$ cat src/rtl/clkdiv_multi.sv
// clkdiv_multi: independent runtime-programmable clock dividers off CLK100MHZ.
// Each channel emits a near-50% divided clock, a wrap tick and a pending flag.
// A divisor change is held back until the next period boundary, so there are no runt pulses.
module clkdiv_multi #(
  parameter int unsigned NUM_CH      = 4,
  parameter int unsigned DIV_W       = 16,
  parameter int unsigned DEFAULT_DIV = 25
) (
  input  logic                    CLK100MHZ,
  input  logic                    rst,
  input  logic [NUM_CH*DIV_W-1:0] div_in,
  input  logic [NUM_CH-1:0]       div_load,
  input  logic [NUM_CH-1:0]       ch_en,
  output logic [NUM_CH-1:0]       clk_out,
  output logic [NUM_CH-1:0]       tick,
  output logic [NUM_CH-1:0]       pending
);

  localparam int unsigned     EXT_W   = DIV_W + 1;
  localparam logic [DIV_W-1:0] DIV_MIN = DIV_W'(2);
  localparam logic [DIV_W-1:0] DEF_DIV = DIV_W'(DEFAULT_DIV);
  localparam logic [DIV_W-1:0] DEF_N   = (DEF_DIV < DIV_MIN) ? DIV_MIN : DEF_DIV;
  localparam logic [DIV_W-1:0] DEF_CNT = DEF_N - DIV_W'(1);

  // Divisors below 2 cannot make a clock, so they behave as 2
  function automatic logic [DIV_W-1:0] eff_div(input logic [DIV_W-1:0] d);
    return (d < DIV_MIN) ? DIV_MIN : d;
  endfunction

  // High-phase length; odd divisors get the extra cycle high
  function automatic logic [EXT_W-1:0] high_len(input logic [DIV_W-1:0] n);
    return ({1'b0, n} + EXT_W'(1)) >> 1;
  endfunction

  for (genvar i = 0; i < NUM_CH; i++) begin : g_ch
    logic [DIV_W-1:0] cnt_q, cnt_d;
    logic [DIV_W-1:0] div_act_q, div_act_d;
    logic [DIV_W-1:0] div_pend_q, div_pend_d;
    logic             pend_q, pend_d;
    logic             clk_q, clk_d;
    logic             tick_q, tick_d;
    logic [DIV_W-1:0] n_cur, n_use, cnt_inc;
    logic [EXT_W-1:0] h_use;
    logic             wrap;

    // Next-state: count or park at N-1, swap in pending divisor at boundaries, capture loads
    always_comb begin
      n_cur      = eff_div(div_act_q);
      n_use      = n_cur;
      wrap       = (cnt_q == n_cur - DIV_W'(1));
      cnt_inc    = '0;
      h_use      = '0;
      cnt_d      = cnt_q;
      div_act_d  = div_act_q;
      div_pend_d = div_pend_q;
      pend_d     = pend_q;
      clk_d      = 1'b0;
      tick_d     = 1'b0;

      if (ch_en[i]) begin
        if (wrap && pend_q) begin
          div_act_d = div_pend_q;
          pend_d    = 1'b0;
          n_use     = eff_div(div_pend_q);
        end
        cnt_inc = wrap ? '0 : cnt_q + DIV_W'(1);
        h_use   = high_len(n_use);
        cnt_d   = cnt_inc;
        clk_d   = ({1'b0, cnt_inc} < h_use);
        tick_d  = (cnt_inc == '0);
      end else begin
        if (pend_q) begin
          div_act_d = div_pend_q;
          pend_d    = 1'b0;
          n_use     = eff_div(div_pend_q);
        end
        cnt_d = n_use - DIV_W'(1);
      end

      // A load on a wrap edge stays pending: the wrap above used the older value
      if (div_load[i]) begin
        div_pend_d = div_in[i*DIV_W +: DIV_W];
        pend_d     = 1'b1;
      end
    end

    // Channel state and registered outputs
    always_ff @(posedge CLK100MHZ or posedge rst) begin
      if (rst) begin
        cnt_q      <= DEF_CNT;
        div_act_q  <= DEF_DIV;
        div_pend_q <= '0;
        pend_q     <= 1'b0;
        clk_q      <= 1'b0;
        tick_q     <= 1'b0;
      end else begin
        cnt_q      <= cnt_d;
        div_act_q  <= div_act_d;
        div_pend_q <= div_pend_d;
        pend_q     <= pend_d;
        clk_q      <= clk_d;
        tick_q     <= tick_d;
      end
    end

    assign clk_out[i] = clk_q;
    assign tick[i]    = tick_q;
    assign pending[i] = pend_q;
  end

endmodule

$ cat config.mk
export PLATFORM = ihp-sg13g2
export DESIGN_NAME = clkdiv_multi
export DESIGN_NICKNAME = d
export VERILOG_FILES = /design/src/rtl/clkdiv_multi.sv
export SDC_FILE = /design/constraint.sdc
export NUM_CORES = 1
export LEC_CHECK = 0
export ABC_CLOCK_PERIOD_IN_PS = 6000
export BUFFER_PORTS_ARGS = -buffer_cell sg13g2_buf_1
export CAP_MARGIN = 20
export CELL_PAD_IN_SITES_DETAIL_PLACEMENT = 0
export CELL_PAD_IN_SITES_GLOBAL_PLACEMENT = 1
export CORE_MARGIN = 30
export CORE_UTILIZATION = 30
export CTS_CLUSTER_DIAMETER = 120
export DETAILED_ROUTE_END_ITERATION = 8
export PLACE_DENSITY_LB_ADDON = 0.08
export RECOVER_POWER = 50
export SLEW_MARGIN = 40
export SYNTH_ARGS = -nofsm -noshare
export SYNTH_HDL_FRONTEND = slang
export SYNTH_SLANG_ARGS = --single-unit
export TNS_END_PERCENT = 100
$ cat constraint.sdc
create_clock -name CLK100MHZ -period 6 [get_ports CLK100MHZ]
set_input_delay 0.6 -clock CLK100MHZ [delete_from_list [all_inputs] [get_ports CLK100MHZ]]
set_output_delay 0.6 -clock CLK100MHZ [all_outputs]
set_load 0.005 [all_outputs]
---- Word level (Yosys, flattened, before mapping) ----
Cells that the tools add are included.
word-level totals
  register bits after elaboration ......... 204
cells by class
  $add $sub $neg .......................... 16
  magnitude comparators ................... 12
  equal/unequal tests ..................... 12
  multiplexer cells ....................... 64
  reductions and logical operators ........ 16
operators by type and width
  cell                                                                            count
  16-bit two-way mux                                                              44
  16-bit by 2-bit less-than comparator with 1-bit output (second input constant)  8
  16-bit by 1-bit subtractor with 16-bit output (second input constant)           8
  16-bit by 1-bit adder with 17-bit output (second input constant)                4
  16-bit by 1-bit adder with 16-bit output (second input constant)                4
  16-bit == test                                                                  4
  16-bit logical NOT                                                              4
  16-bit less-than comparator                                                     4
  1-bit two-way mux                                                               20
  3-bit by 2-bit != test with 1-bit output (second input constant)                4
  2-bit by 1-bit != test with 1-bit output (second input constant)                4
  2-bit AND reduction                                                             4
  2-bit nonzero test                                                              4
  1-bit logical AND                                                               4

---- Depth between registers and ports, before layout ----
Gate-level depths: netlist of run 1.
  depth in word-level cells ............... 10
  gate-level depth with buffers ........... 21
  depth with buffers taken out ............ 14

---- Worst setup path before layout of run 1 ----
No wires, ideal clock.
  path type ............................... register to register
  from .................................... register g_ch[3].div_act_q[6]
  to ...................................... register g_ch[3].clk_q
  setup time .............................. 0.127 ns
  data arrival time ....................... 2.479 ns
  data required time ...................... 5.873 ns
  slack ................................... 3.393 ns
  cell stages (with the launch flop) ...... 20
  period minus slack after synthesis ...... 2.607 ns
  path through ............................ dfrbpq_1 buf_8 or4_1 buf_4 nor2_1 and4_2 mux2_1 a221oi_1 and4_1 buf_8 nand3_1 buf_2 mux2_1 buf_1 xor2_1 nand2b_1 nand4_1 a221oi_1 o21ai_1 o21ai_1
between the ends
  longest elaborated chain between the ends .. 10
  elaborated cells between the ends (all ways) .. 11
RTL lines
  item                                                    RTL line  RTL
  start: declaration                                      37        logic [DIV_W-1:0] div_act_q, div_act_d;
  start signal: assignment                                98        div_act_q <= div_act_d;
  16-bit by 2-bit less-than comparator with 1-bit output  27        return (d < DIV_MIN) ? DIV_MIN : d;
  16-bit two-way mux *                                    27
  16-bit by 1-bit subtractor with 16-bit output           50        wrap = (cnt_q == n_cur - DIV_W'(1));
  16-bit == test                                          50
  1-bit logical AND                                       61        if (wrap && pend_q) begin
  16-bit two-way mux                                      61
  16-bit two-way mux                                      60        if (ch_en[i]) begin
  16-bit by 1-bit adder with 17-bit output                32        return ({1'b0, n} + EXT_W'(1)) >> 1;
  16-bit less-than comparator *                           69        clk_d = ({1'b0, cnt_inc} < h_use);
  1-bit two-way mux *                                     60
  via g_ch[3].clk_d                                       40        logic clk_q, clk_d;
  end signal: assignment                                  101       clk_q <= clk_d;
  end: declaration                                        40
Mark *: on every way through the listed nets, which the timed path passes. The rest lies on a longest branch. The select of a mux whose other input is x is not followed.
A chain may end at the register's enable or synchronous reset.

---- Final worst setup path of run 1 ----
  from .................................... register g_ch[0].div_act_q[13]
  to ...................................... register g_ch[0].clk_q
between the ends
  longest elaborated chain between the ends .. 10
  elaborated cells between the ends (all ways) .. 11
RTL lines
  item                                                    RTL line
  start: declaration                                      37
  start signal: assignment                                98
  16-bit by 2-bit less-than comparator with 1-bit output  27
  16-bit two-way mux *                                    27
  16-bit by 1-bit subtractor with 16-bit output           50
  16-bit == test                                          50
  1-bit logical AND                                       61
  16-bit two-way mux                                      61
  16-bit two-way mux                                      60
  16-bit by 1-bit adder with 17-bit output                32
  16-bit less-than comparator *                           69
  1-bit two-way mux *                                     60
  via g_ch[0].clk_d                                       40
  end signal: assignment                                  101
  end: declaration                                        40
Marks and branches as above.

==> flow_summary_export.csv, run 1 <==
group,metric,value,unit
outcome,status,"completed",
worst_hold_path,hold_class,"register to register",
worst_setup_path,cpMostUsedCell,"a221oi_1",
cts,clk_pin_slew,0.03,ns
cts,post_cts_resize_count,0,
worst_setup_path,crit_chain,"or4_1 > nor4_1 > a21oi_1 > nor2b_1 > xnor2_1 > nand3_1 > nor4_1 > buf_1 > buf_1 > mux2_1 > o21ai_1 > a221oi_1 > a22oi_1 > a221oi_1 > or4_1 > a221oi_1",
detailed_routing,wire_per_inst,34.0,um
floorplanning,start_util,30.1,%
finish,final_cell_area,0.0337,mm^2
worst_setup_path,path_delay_family,"simple AND/OR/NAND/NOR gates",
logic_synthesis,synth_cell_types,34,
logic_synthesis,netlist_instances,2493,
worst_setup_path,setup.worst_path.class,"register to register",
sta,setup_tns,0,ns
logic_synthesis,synth_area_leaders,"dfrbpq_1, mux2_1, xnor2_1",
detailed_routing,drtIter0Drc,676,
sta,drv_fanout,0,
cts,cts_tree,"built",
sta,max_freq,273,MHz
worst_setup_path,worstSetupStartpointType,"register",
floorplanning,io-pin-count,86,
logic_synthesis,synth_area_leader_cell,"dfrbpq_1",
logic_synthesis,ys_warn_count,1,
global_route,grt_pass1_vias,16867,
global_route,grt_usage,6.83,%
pwr,irDropWorstVdd,2.32,mV
logic_synthesis,netlist_area,0.0334,mm^2
floorplanning,die_h,394,um
sta,post-route-min-period,3.66,ns
pwr,p_leak,4.94,uW
place,portBuffers,85,
worst_setup_path,max_stage_delay,0.52,ns
place,post_dp_cell_area,0.0321,mm^2
floorplanning,die_area,0.155,mm^2
logic_synthesis,syn_nets,2567,
sta,maxSlewViolCount,0,
finish,fillers,7597,
cts,post-cts-setup-buffers,0,
finish,layout_commonest_cell,"buf_1",
global_route,antenna_found_initial,0,
floorplanning,placementRows,88,
finish,drive_gt1_share,2.11,%
worst_setup_path,setup.worst_path.end_class,"register",
floorplanning,taps,0,
place,hpwl,66.4,mm
finish,nNetsFinal,2484,
pwr,power.density,144,mW/mm^2
floorplanning,coreArea,0.111,mm^2
cts,clk_latency,0.27,ns
finish,layout_common_cells,"buf_1, nor2_1, o21ai_1",
sta,period_share,61.0,%
finish,diodes,0,
worst_setup_path,crit_buf_inv,2,
worst_setup_path,required,6.13,ns
global_route,grt-ovfl-total,0,
cts,clkSinkCount,204,
detailed_routing,ant_nets,0,
cts,cts_hold_buf,0,
logic_synthesis,ys_ff_latch,204,
finish,fin_cells,2415,
detailed_routing,via_count,16283,
cts,clock_tree.root_cell,"buf_16",
global_route,grt_max_degree,9,
detailed_routing,drt-total-wl,82.0,mm
floorplanning,die_w,394,um
detailed_routing,first_pass_iters,5,
logic_synthesis,syn-mean-instance-area,13.4,um^2
finish,seqCellArea,0.00999,mm^2
place,place_inst,2376,
flow_run,maxCapViolCount,0,
sta,rsz0062_at_grt,"false",
worst_setup_path,slowest_stage,"nor4_1",
cts,cts_buffers,32,
sta,hold-worst-slack,0.317,ns
sta,skew,0.0119,ns
finish,multi_input_area,0.0198,mm^2
sta,slew_headroom,71.7,%
sta,hold_viol_final,0,
worst_setup_path,critPathMaxFanout,8,
global_route,grt_pass1_wl,124,mm
cts,clock_path_buffers,3,
cts,h-tree-depth,2,
detailed_routing,drt-vias-per-instance,6.74,
sta,tightest_slew,0.709,ns
logic_synthesis,ys_seq_area_share,29.9,%
sta,setup_violations,0,
detailed_routing,remaining_drc_errors,0,
pwr,power,4830,uW
logic_synthesis,synthDominantCellAreaShare,29.9,%
finish,syn_to_final_growth,0.722,%
worst_setup_path,critPathArrivalTime,3.79,ns
place,gp_congestion,0.503,
-- through the flow --
stage	utilization (%)	worst slack (ns)
after global placement	28.9	2.39
after detailed placement	28.9	2.30
final	30.3	2.34
after CTS	30.3	2.29
after floorplan	-	1.73
after global routing	30.3	1.95
-- where the power goes --
part	internal (uW)	switching [uW]
clock network	827	467
registers	2080	211
logic	541	707
-- synthesized netlist by cell type --
master and count:
a21o_1 33, a21oi_1 136, a21oi_2 1, a221oi_1 28
a22oi_1 42, and2_1 73, and3_1 21, and4_1 19
and4_2 1, buf_1 261, buf_16 1, buf_2 77
buf_4 24, buf_8 8, dfrbpq_1 204, inv_1 83
mux2_1 158, nand2_1 177, nand2b_1 55, nand3_1 88
nand3b_1 27, nand4_1 43, nor2_1 218, nor2b_1 36
nor3_1 82, nor3_2 4, nor4_1 37, nor4_2 9
o21ai_1 210, or2_1 50, or3_1 20, or4_1 17
xnor2_1 159, xor2_1 91
-- worst paths after layout --
kind | end | slack [ns] | cells after the start | from
max in group asynchronous | g_ch[2].cnt_q[0] | 3.97 | 7 | rst
worst max-delay path | g_ch[0].clk_q | 2.34 | 16 | g_ch[0].div_act_q[13]
worst min register to register | g_ch[0].div_act_q[3] | 0.32 | 2 | g_ch[0].div_act_q[3]
worst min-delay path | g_ch[0].div_act_q[3] | 0.32 | 2 | g_ch[0].div_act_q[3]
min in group asynchronous | g_ch[1].div_act_q[8] | 0.76 | 2 | rst
worst max register to register | g_ch[0].clk_q | 2.34 | 16 | g_ch[0].div_act_q[13]
-- flip-flops by register name, summed over array words and instances, names as in the netlist --
name and flops:
g_ch.cnt_q 64, g_ch.div_pend_q 64, g_ch.pend_q 4, g_ch.clk_q 4, g_ch.tick_q 4, g_ch.div_act_q 64
-- per-layer routing --
metal / wire length [um] / vias to the layer above / GRT usage [%]
Metal1: - / 8339 / -
Metal2: 41300 / 7674 / 15.9
Metal3: 39100 / 267 / 11.7
Metal4: 1640 / 3 / 0.0758
Metal5: 6 / - / 0
-- tightest hold or removal path: stages, from the launching register on --
cell      delay [ns]
dfrbpq_1        0.19
nand2_1         0.04
o21ai_1         0.05
-- logic make-up (layout without fill, tap and decap cells) --
kind of cell / Yosys count / count (layout) / synth area share, %
simple gates: 977 / 977 / 26.6
flops: 204 / 204 / 29.9
xor+xnor: 250 / 250 / 10.9
mux: 158 / 158 / 8.57
buf+inv: 454 / 376 / 10.8
compound gates: 450 / 450 / 13.3
-- final cells by class --
| cell class | count | area share (%) |
|---|---|---|
| Multi-Input combinational cell | 1835 | 58.8 |
| Sequential cell | 204 | 29.7 |
| Timing Repair Buffer | 254 | 5.47 |
| Clock buffer | 34 | 4.58 |
| Inverter | 83 | 1.34 |
| Clock inverter | 5 | 0.0916 |
Note: power is estimated with default switching activity, not from simulation.
==> inputs of run 2 (changes only) <==
--- a/config.mk
+++ b/config.mk
@@ -5,7 +5,7 @@
 export SDC_FILE = /design/constraint.sdc
 export NUM_CORES = 1
 export LEC_CHECK = 0
-export ABC_CLOCK_PERIOD_IN_PS = 6000
+export ABC_CLOCK_PERIOD_IN_PS = 3750
 export BUFFER_PORTS_ARGS = -buffer_cell sg13g2_buf_1
 export CAP_MARGIN = 20
 export CELL_PAD_IN_SITES_DETAIL_PLACEMENT = 0
==> constraint.sdc (replaced) <==
create_clock -name CLK100MHZ -period 3.75 [get_ports CLK100MHZ]
set_input_delay 0.375 -clock CLK100MHZ [delete_from_list [all_inputs] [get_ports CLK100MHZ]]
set_output_delay 0.375 -clock CLK100MHZ [all_outputs]
set_load 0.005 [all_outputs]
==> flow_summary_export.csv, run 2 (synthesis results as in run 1) <==
group,metric,value,unit
outcome,status,"completed",
floorplanning,die_h,394,um
floorplanning,io-pin-count,86,
finish,syn_to_final_growth,1.17,%
cts,cts_tree,"built",
worst_setup_path,critPathMaxFanout,8,
finish,fillers,7586,
finish,reg.largest.list,"g_ch.cnt_q (64), g_ch.div_act_q (64), g_ch.div_pend_q (64)",
worst_setup_path,setup.worst_path.class,"register to register",
place,post_dp_cell_area,0.0322,mm^2
sta,setup_tns,0,ns
finish,diodes,0,
detailed_routing,remaining_drc_errors,0,
worst_setup_path,critPathArrivalTime,3.45,ns
sta,period_share,89.2,%
global_route,grt_pass1_wl,127,mm
finish,seqCellArea,0.00999,mm^2
floorplanning,die_w,394,um
pwr,power.density,231,mW/mm^2
detailed_routing,drtIter0Drc,765,
finish,fin_util,30.5,%
detailed_routing,via_count,16350,
sta,hold-worst-slack,0.270,ns
detailed_routing,drt-vias-per-instance,6.73,
sta,hold_viol_final,0,
sta,setup_violations,0,
worst_hold_path,hp-start,"div_in[2]",
place,gp_congestion,0.503,
worst_hold_path,min_to,"g_ch[0].div_pend_q[2]",
cts,post_cts_resize_count,0,
sta,skew,0.00669,ns
worst_setup_path,setup.worst_path.end_class,"register",
cts,h-tree-depth,2,
finish,multi_input_area,0.0198,mm^2
floorplanning,placementRows,88,
flow_run,maxCapViolCount,0,
sta,drv_fanout,0,
sta,post-route-min-period,3.34,ns
pwr,irDropWorstVdd,9.61,mV
detailed_routing,first_pass_iters,4,
global_route,grt_usage,7.03,%
sta,tightest_slew,0.648,ns
finish,final_cell_area,0.0338,mm^2
worst_setup_path,required,3.86,ns
detailed_routing,wire_per_inst,35.0,um
sta,slew_headroom,74.1,%
global_route,grt-ovfl-total,0,
detailed_routing,ant_nets,0,
worst_setup_path,r2r_end,"g_ch[2].clk_q",
cts,cts_buffers,32,
cts,clkSinkCount,204,
sta,maxSlewViolCount,0,
sta,max_freq,299,MHz
finish,nNetsFinal,2501,
worst_setup_path,r2r_slack,0.41,ns
pwr,p_leak,4.94,uW
floorplanning,coreArea,0.111,mm^2
worst_hold_path,holdPathStages,3,
cts,cts_hold_buf,0,
cts,clock_path_buffers,3,
finish,layout_commonest_cell,"buf_1",
finish,layout_common_cells,"buf_1, nor2_1, o21ai_1",
cts,clk_pin_slew,0.03,ns
place,portBuffers,85,
place,hpwl,68.1,mm
global_route,grt_pass1_vias,17172,
global_route,antenna_found_initial,0,
detailed_routing,drt-total-wl,85.0,mm
global_route,grt_max_degree,9,
worst_setup_path,regToRegStartpoint,"g_ch[2].div_act_q[3]",
worst_setup_path,reg2regPathDepth,15,
cts,clock_tree.root_cell,"buf_16",
worst_hold_path,hold_class,"input pin to register",
sta,rsz0062_at_grt,"false",
worst_setup_path,worstSetupStartpointType,"register",
floorplanning,die_area,0.155,mm^2
finish,drive_gt1_share,2.22,%
cts,post-cts-setup-buffers,0,
floorplanning,start_util,30.1,%
floorplanning,taps,0,
cts,clk_latency,0.27,ns
==> run 2: changes by cell type in the layout (fill, tap and decap cells not counted) <==
cell | previous run | this run
buf_1 | 254 | 267
buf_2 | 0 | 4
inv_1 | 86 | 84
inv_2 | 2 | 0
buf_16 | 34 | 35
==> run 2: worst max-delay path by stage <==
| stage | startpoint | end | slack, ns | depth (start not counted) |
|---|---|---|---|---|
| 3_3_place_gp | g_ch[2].div_act_q[3] | g_ch[2].clk_q | 0.42 | 15 |
| 6_report | g_ch[2].div_act_q[3] | g_ch[2].clk_q | 0.41 | 15 |
| 2_1_floorplan | g_ch[3].div_act_q[6] | g_ch[3].clk_q | 1.14 | 19 |
| 4_1_cts | g_ch[0].div_act_q[5] | g_ch[0].clk_q | 0.38 | 15 |
| 5_1_grt | g_ch[2].div_act_q[3] | g_ch[2].clk_q | 0.009 | 15 |
| 3_5_place_dp | g_ch[2].div_act_q[3] | g_ch[2].clk_q | 0.44 | 15 |
==> run 2: cell type report <==
type                            instances  area share [%]
Timing Repair Buffer                  271            5.84
Inverter                               83            1.34
Clock inverter                          1          0.0161
Clock buffer                           35            4.69
Sequential cell                       204            29.5
Multi-Input combinational cell       1835            58.6
==> run 2: critical path, stage by stage (launching register included) <==
cell and delay, ns:
dfrbpq_1 0.28, nand3b_1 0.33, nor4_1 0.61, nor4_1 0.17, o21ai_1 0.15, a221oi_1 0.11
nand4_1 0.11, or3_1 0.21, buf_1 0.20, buf_1 0.20, mux2_1 0.25, nor3_1 0.13
or2_1 0.11, nor4_1 0.05, and2_1 0.08, a221oi_1 0.19
==> run 2: layer usage <==
layer	vias to the layer above	routed length, um	GRT usage [%]
Metal4	2	1320	0.0650
Metal2	7772	43100	16.2
Metal1	8359	-	-
Metal5	-	49	0
Metal3	217	40400	12.2
==> run 2: metrics by stage <==
| step | worst slack [ns] | std cells | total power, uW |
|---|---|---|---|
| 2_1_floorplan | 1.14 | 2493 | 5250 |
| 3_3_place_gp | 0.420 | 2393 | 5730 |
| 3_5_place_dp | 0.438 | 2393 | 5710 |
| 4_1_cts | 0.380 | 2429 | 7850 |
| 5_1_grt | 0.00922 | 2429 | 8220 |
| 6_report | 0.405 | 2429 | 7800 |
==> run 2: power by group <==
| part | total, uW | internal [uW] | switching [uW] |
|---|---|---|---|
| registers | 3660 | 3320 | 339 |
| clock network | 2120 | 1360 | 758 |
| logic | 2020 | 869 | 1150 |
==> inputs of run 3 (changes only) <==
--- a/config.mk
+++ b/config.mk
@@ -5,7 +5,7 @@
 export SDC_FILE = /design/constraint.sdc
 export NUM_CORES = 1
 export LEC_CHECK = 0
-export ABC_CLOCK_PERIOD_IN_PS = 3750
+export ABC_CLOCK_PERIOD_IN_PS = 4100
 export BUFFER_PORTS_ARGS = -buffer_cell sg13g2_buf_1
 export CAP_MARGIN = 20
 export CELL_PAD_IN_SITES_DETAIL_PLACEMENT = 0
==> constraint.sdc (replaced) <==
create_clock -name CLK100MHZ -period 4.1 [get_ports CLK100MHZ]
set_input_delay 0.41 -clock CLK100MHZ [delete_from_list [all_inputs] [get_ports CLK100MHZ]]
set_output_delay 0.41 -clock CLK100MHZ [all_outputs]
set_load 0.005 [all_outputs]
==> flow_summary_export.csv, run 3 (synthesis results as in run 1) <==
group,metric,value,unit
sta,skew,0.00807,ns
worst_setup_path,critPathArrivalTime,3.69,ns
pwr,power.density,210,mW/mm^2
place,place_ws,0.334,ns
cts,cts_buffers,32,
detailed_routing,drt-vias-per-instance,6.70,
global_route,grt_pass1_wl,124,mm
sta,post-route-min-period,3.56,ns
worst_setup_path,path_delay_family,"simple AND/OR/NAND/NOR gates",
worst_setup_path,slowest_stage,"nor3_1",
floorplanning,die_h,394,um
sta,drv_fanout,0,
flow_run,maxCapViolCount,0,
finish,layout_commonest_cell,"buf_1",
sta,setup_violations,0,
global_route,grt-ovfl-total,0,
worst_setup_path,crit_chain,"nand2b_1 > nor3_1 > nand4_1 > mux2_1 > xnor2_1 > nand3_1 > nor4_1 > buf_1 > mux2_1 > o21ai_1 > a221oi_1 > a22oi_1 > a221oi_1 > or4_1 > a221oi_1",
sta,period_share,86.8,%
cts,h-tree-depth,2,
sta,max_freq,281,MHz
floorplanning,taps,0,
sta,layout_setup_ws,0.541,ns
pwr,irDropWorstVdd,4.40,mV
cts,cts_tree,"built",
worst_setup_path,max_stage_delay,0.47,ns
place,portBuffers,85,
place,gp_congestion,0.497,
cts,post_cts_resize_count,0,
cts,clock_tree.root_cell,"buf_16",
global_route,grt_pass1_vias,17130,
worst_setup_path,required,4.23,ns
detailed_routing,drt-total-wl,82.5,mm
cts,clk_pin_slew,0.03,ns
outcome,status,"completed",
finish,fin_util,30.4,%
pwr,p_leak,4.94,uW
worst_setup_path,worstSetupStartpointType,"register",
cts,clock_path_buffers,3,
worst_setup_path,setup.worst_path.end_class,"register",
sta,hold_viol_final,0,
sta,tightest_slew,0.674,ns
floorplanning,start_util,30.1,%
cts,post-cts-setup-buffers,0,
sta,slew_headroom,73.1,%
worst_setup_path,critPathMaxFanout,7,
global_route,antenna_found_initial,0,
floorplanning,coreArea,0.111,mm^2
floorplanning,die_area,0.155,mm^2
worst_setup_path,crit_buf_inv,1,
floorplanning,die_w,394,um
global_route,grt_max_degree,9,
worst_setup_path,setup.worst_path.class,"register to register",
floorplanning,placementRows,88,
global_route,grt_usage,6.86,%
sta,rsz0062_at_grt,"false",
worst_setup_path,cpMostUsedCell,"a221oi_1",
cts,cts_hold_buf,0,
detailed_routing,wire_per_inst,34.1,um
worst_hold_path,hold_class,"input pin to register",
detailed_routing,drtIter0Drc,674,
cts,clkSinkCount,204,
sta,maxSlewViolCount,0,
detailed_routing,ant_nets,0,
detailed_routing,remaining_drc_errors,0,
finish,syn_to_final_growth,0.901,%
finish,layout_common_cells,"buf_1, nor2_1, o21ai_1",
cts,clk_latency,0.27,ns
finish,reg.largest.list,"g_ch.cnt_q (64), g_ch.div_act_q (64), g_ch.div_pend_q (64)",
place,hpwl,66.3,mm
finish,diodes,0,
finish,nNetsFinal,2492,
finish,drive_gt1_share,2.11,%
floorplanning,io-pin-count,86,
detailed_routing,first_pass_iters,4,
detailed_routing,via_count,16219,
sta,setup_tns,0,ns
## run 3: path summary, 6_finish.rpt
kind / from / end / slack, ns / depth (start not counted)
worst max register to register: g_ch[0].div_act_q[4] / g_ch[0].clk_q / 0.54 / 15
worst min-delay path: div_in[11] / g_ch[0].div_pend_q[11] / 0.30 / 3
max in group asynchronous: rst / g_ch[2].cnt_q[1] / 2.50 / 6
min in group asynchronous: rst / g_ch[3].div_act_q[4] / 0.70 / 3
worst min register to register: g_ch[3].pend_q / g_ch[3].pend_q / 0.31 / 2
worst max-delay path: g_ch[0].div_act_q[4] / g_ch[0].clk_q / 0.54 / 15
## run 3: worst register-to-register path, stage by stage (launching register included)
cell	delay (ns)
dfrbpq_1	0.25
nand2b_1	0.22
nor3_1	0.47
nand4_1	0.26
mux2_1	0.19
xnor2_1	0.10
nand3_1	0.14
nor4_1	0.43
buf_1	0.29
mux2_1	0.22
o21ai_1	0.09
a221oi_1	0.10
a22oi_1	0.13
a221oi_1	0.12
or4_1	0.26
a221oi_1	0.14
## run 3: where the power goes
part / internal [uW] / switching, uW
Sequential: 3040 / 312
Clock: 1210 / 693
Combinational: 793 / 1040
Total: 5040 / 2040
## run 3: per-layer routing
layer / vias up / routed length, um / GRT usage, %
Metal2: 7702 / 42100 / 15.7
Metal4: 0 / 903 / 0
Metal5: - / 0 / 0
Metal1: 8343 / - / -
Metal3: 174 / 39600 / 12.0
## run 3: metrics by stage
stage	hold slack [ns]	std cells	total power, uW	instance area (um^2)
after floorplan	0.308	2493	4820	33400
after global placement	0.306	2384	5210	32200
after detailed placement	0.311	2384	5200	32200
after CTS	0.226	2421	7120	33700
after global routing	0.244	2421	7460	33700
final	0.295	2421	7090	33700
## run 3: layout make-up
type,count,area [um^2]
clock buffers,34,1540
repair buffers,262,1900
flip-flops and latches,204,9990
fillers,7595,77200
clock inverters,3,21.8
multi-input cells,1835,19800
inverters,83,452
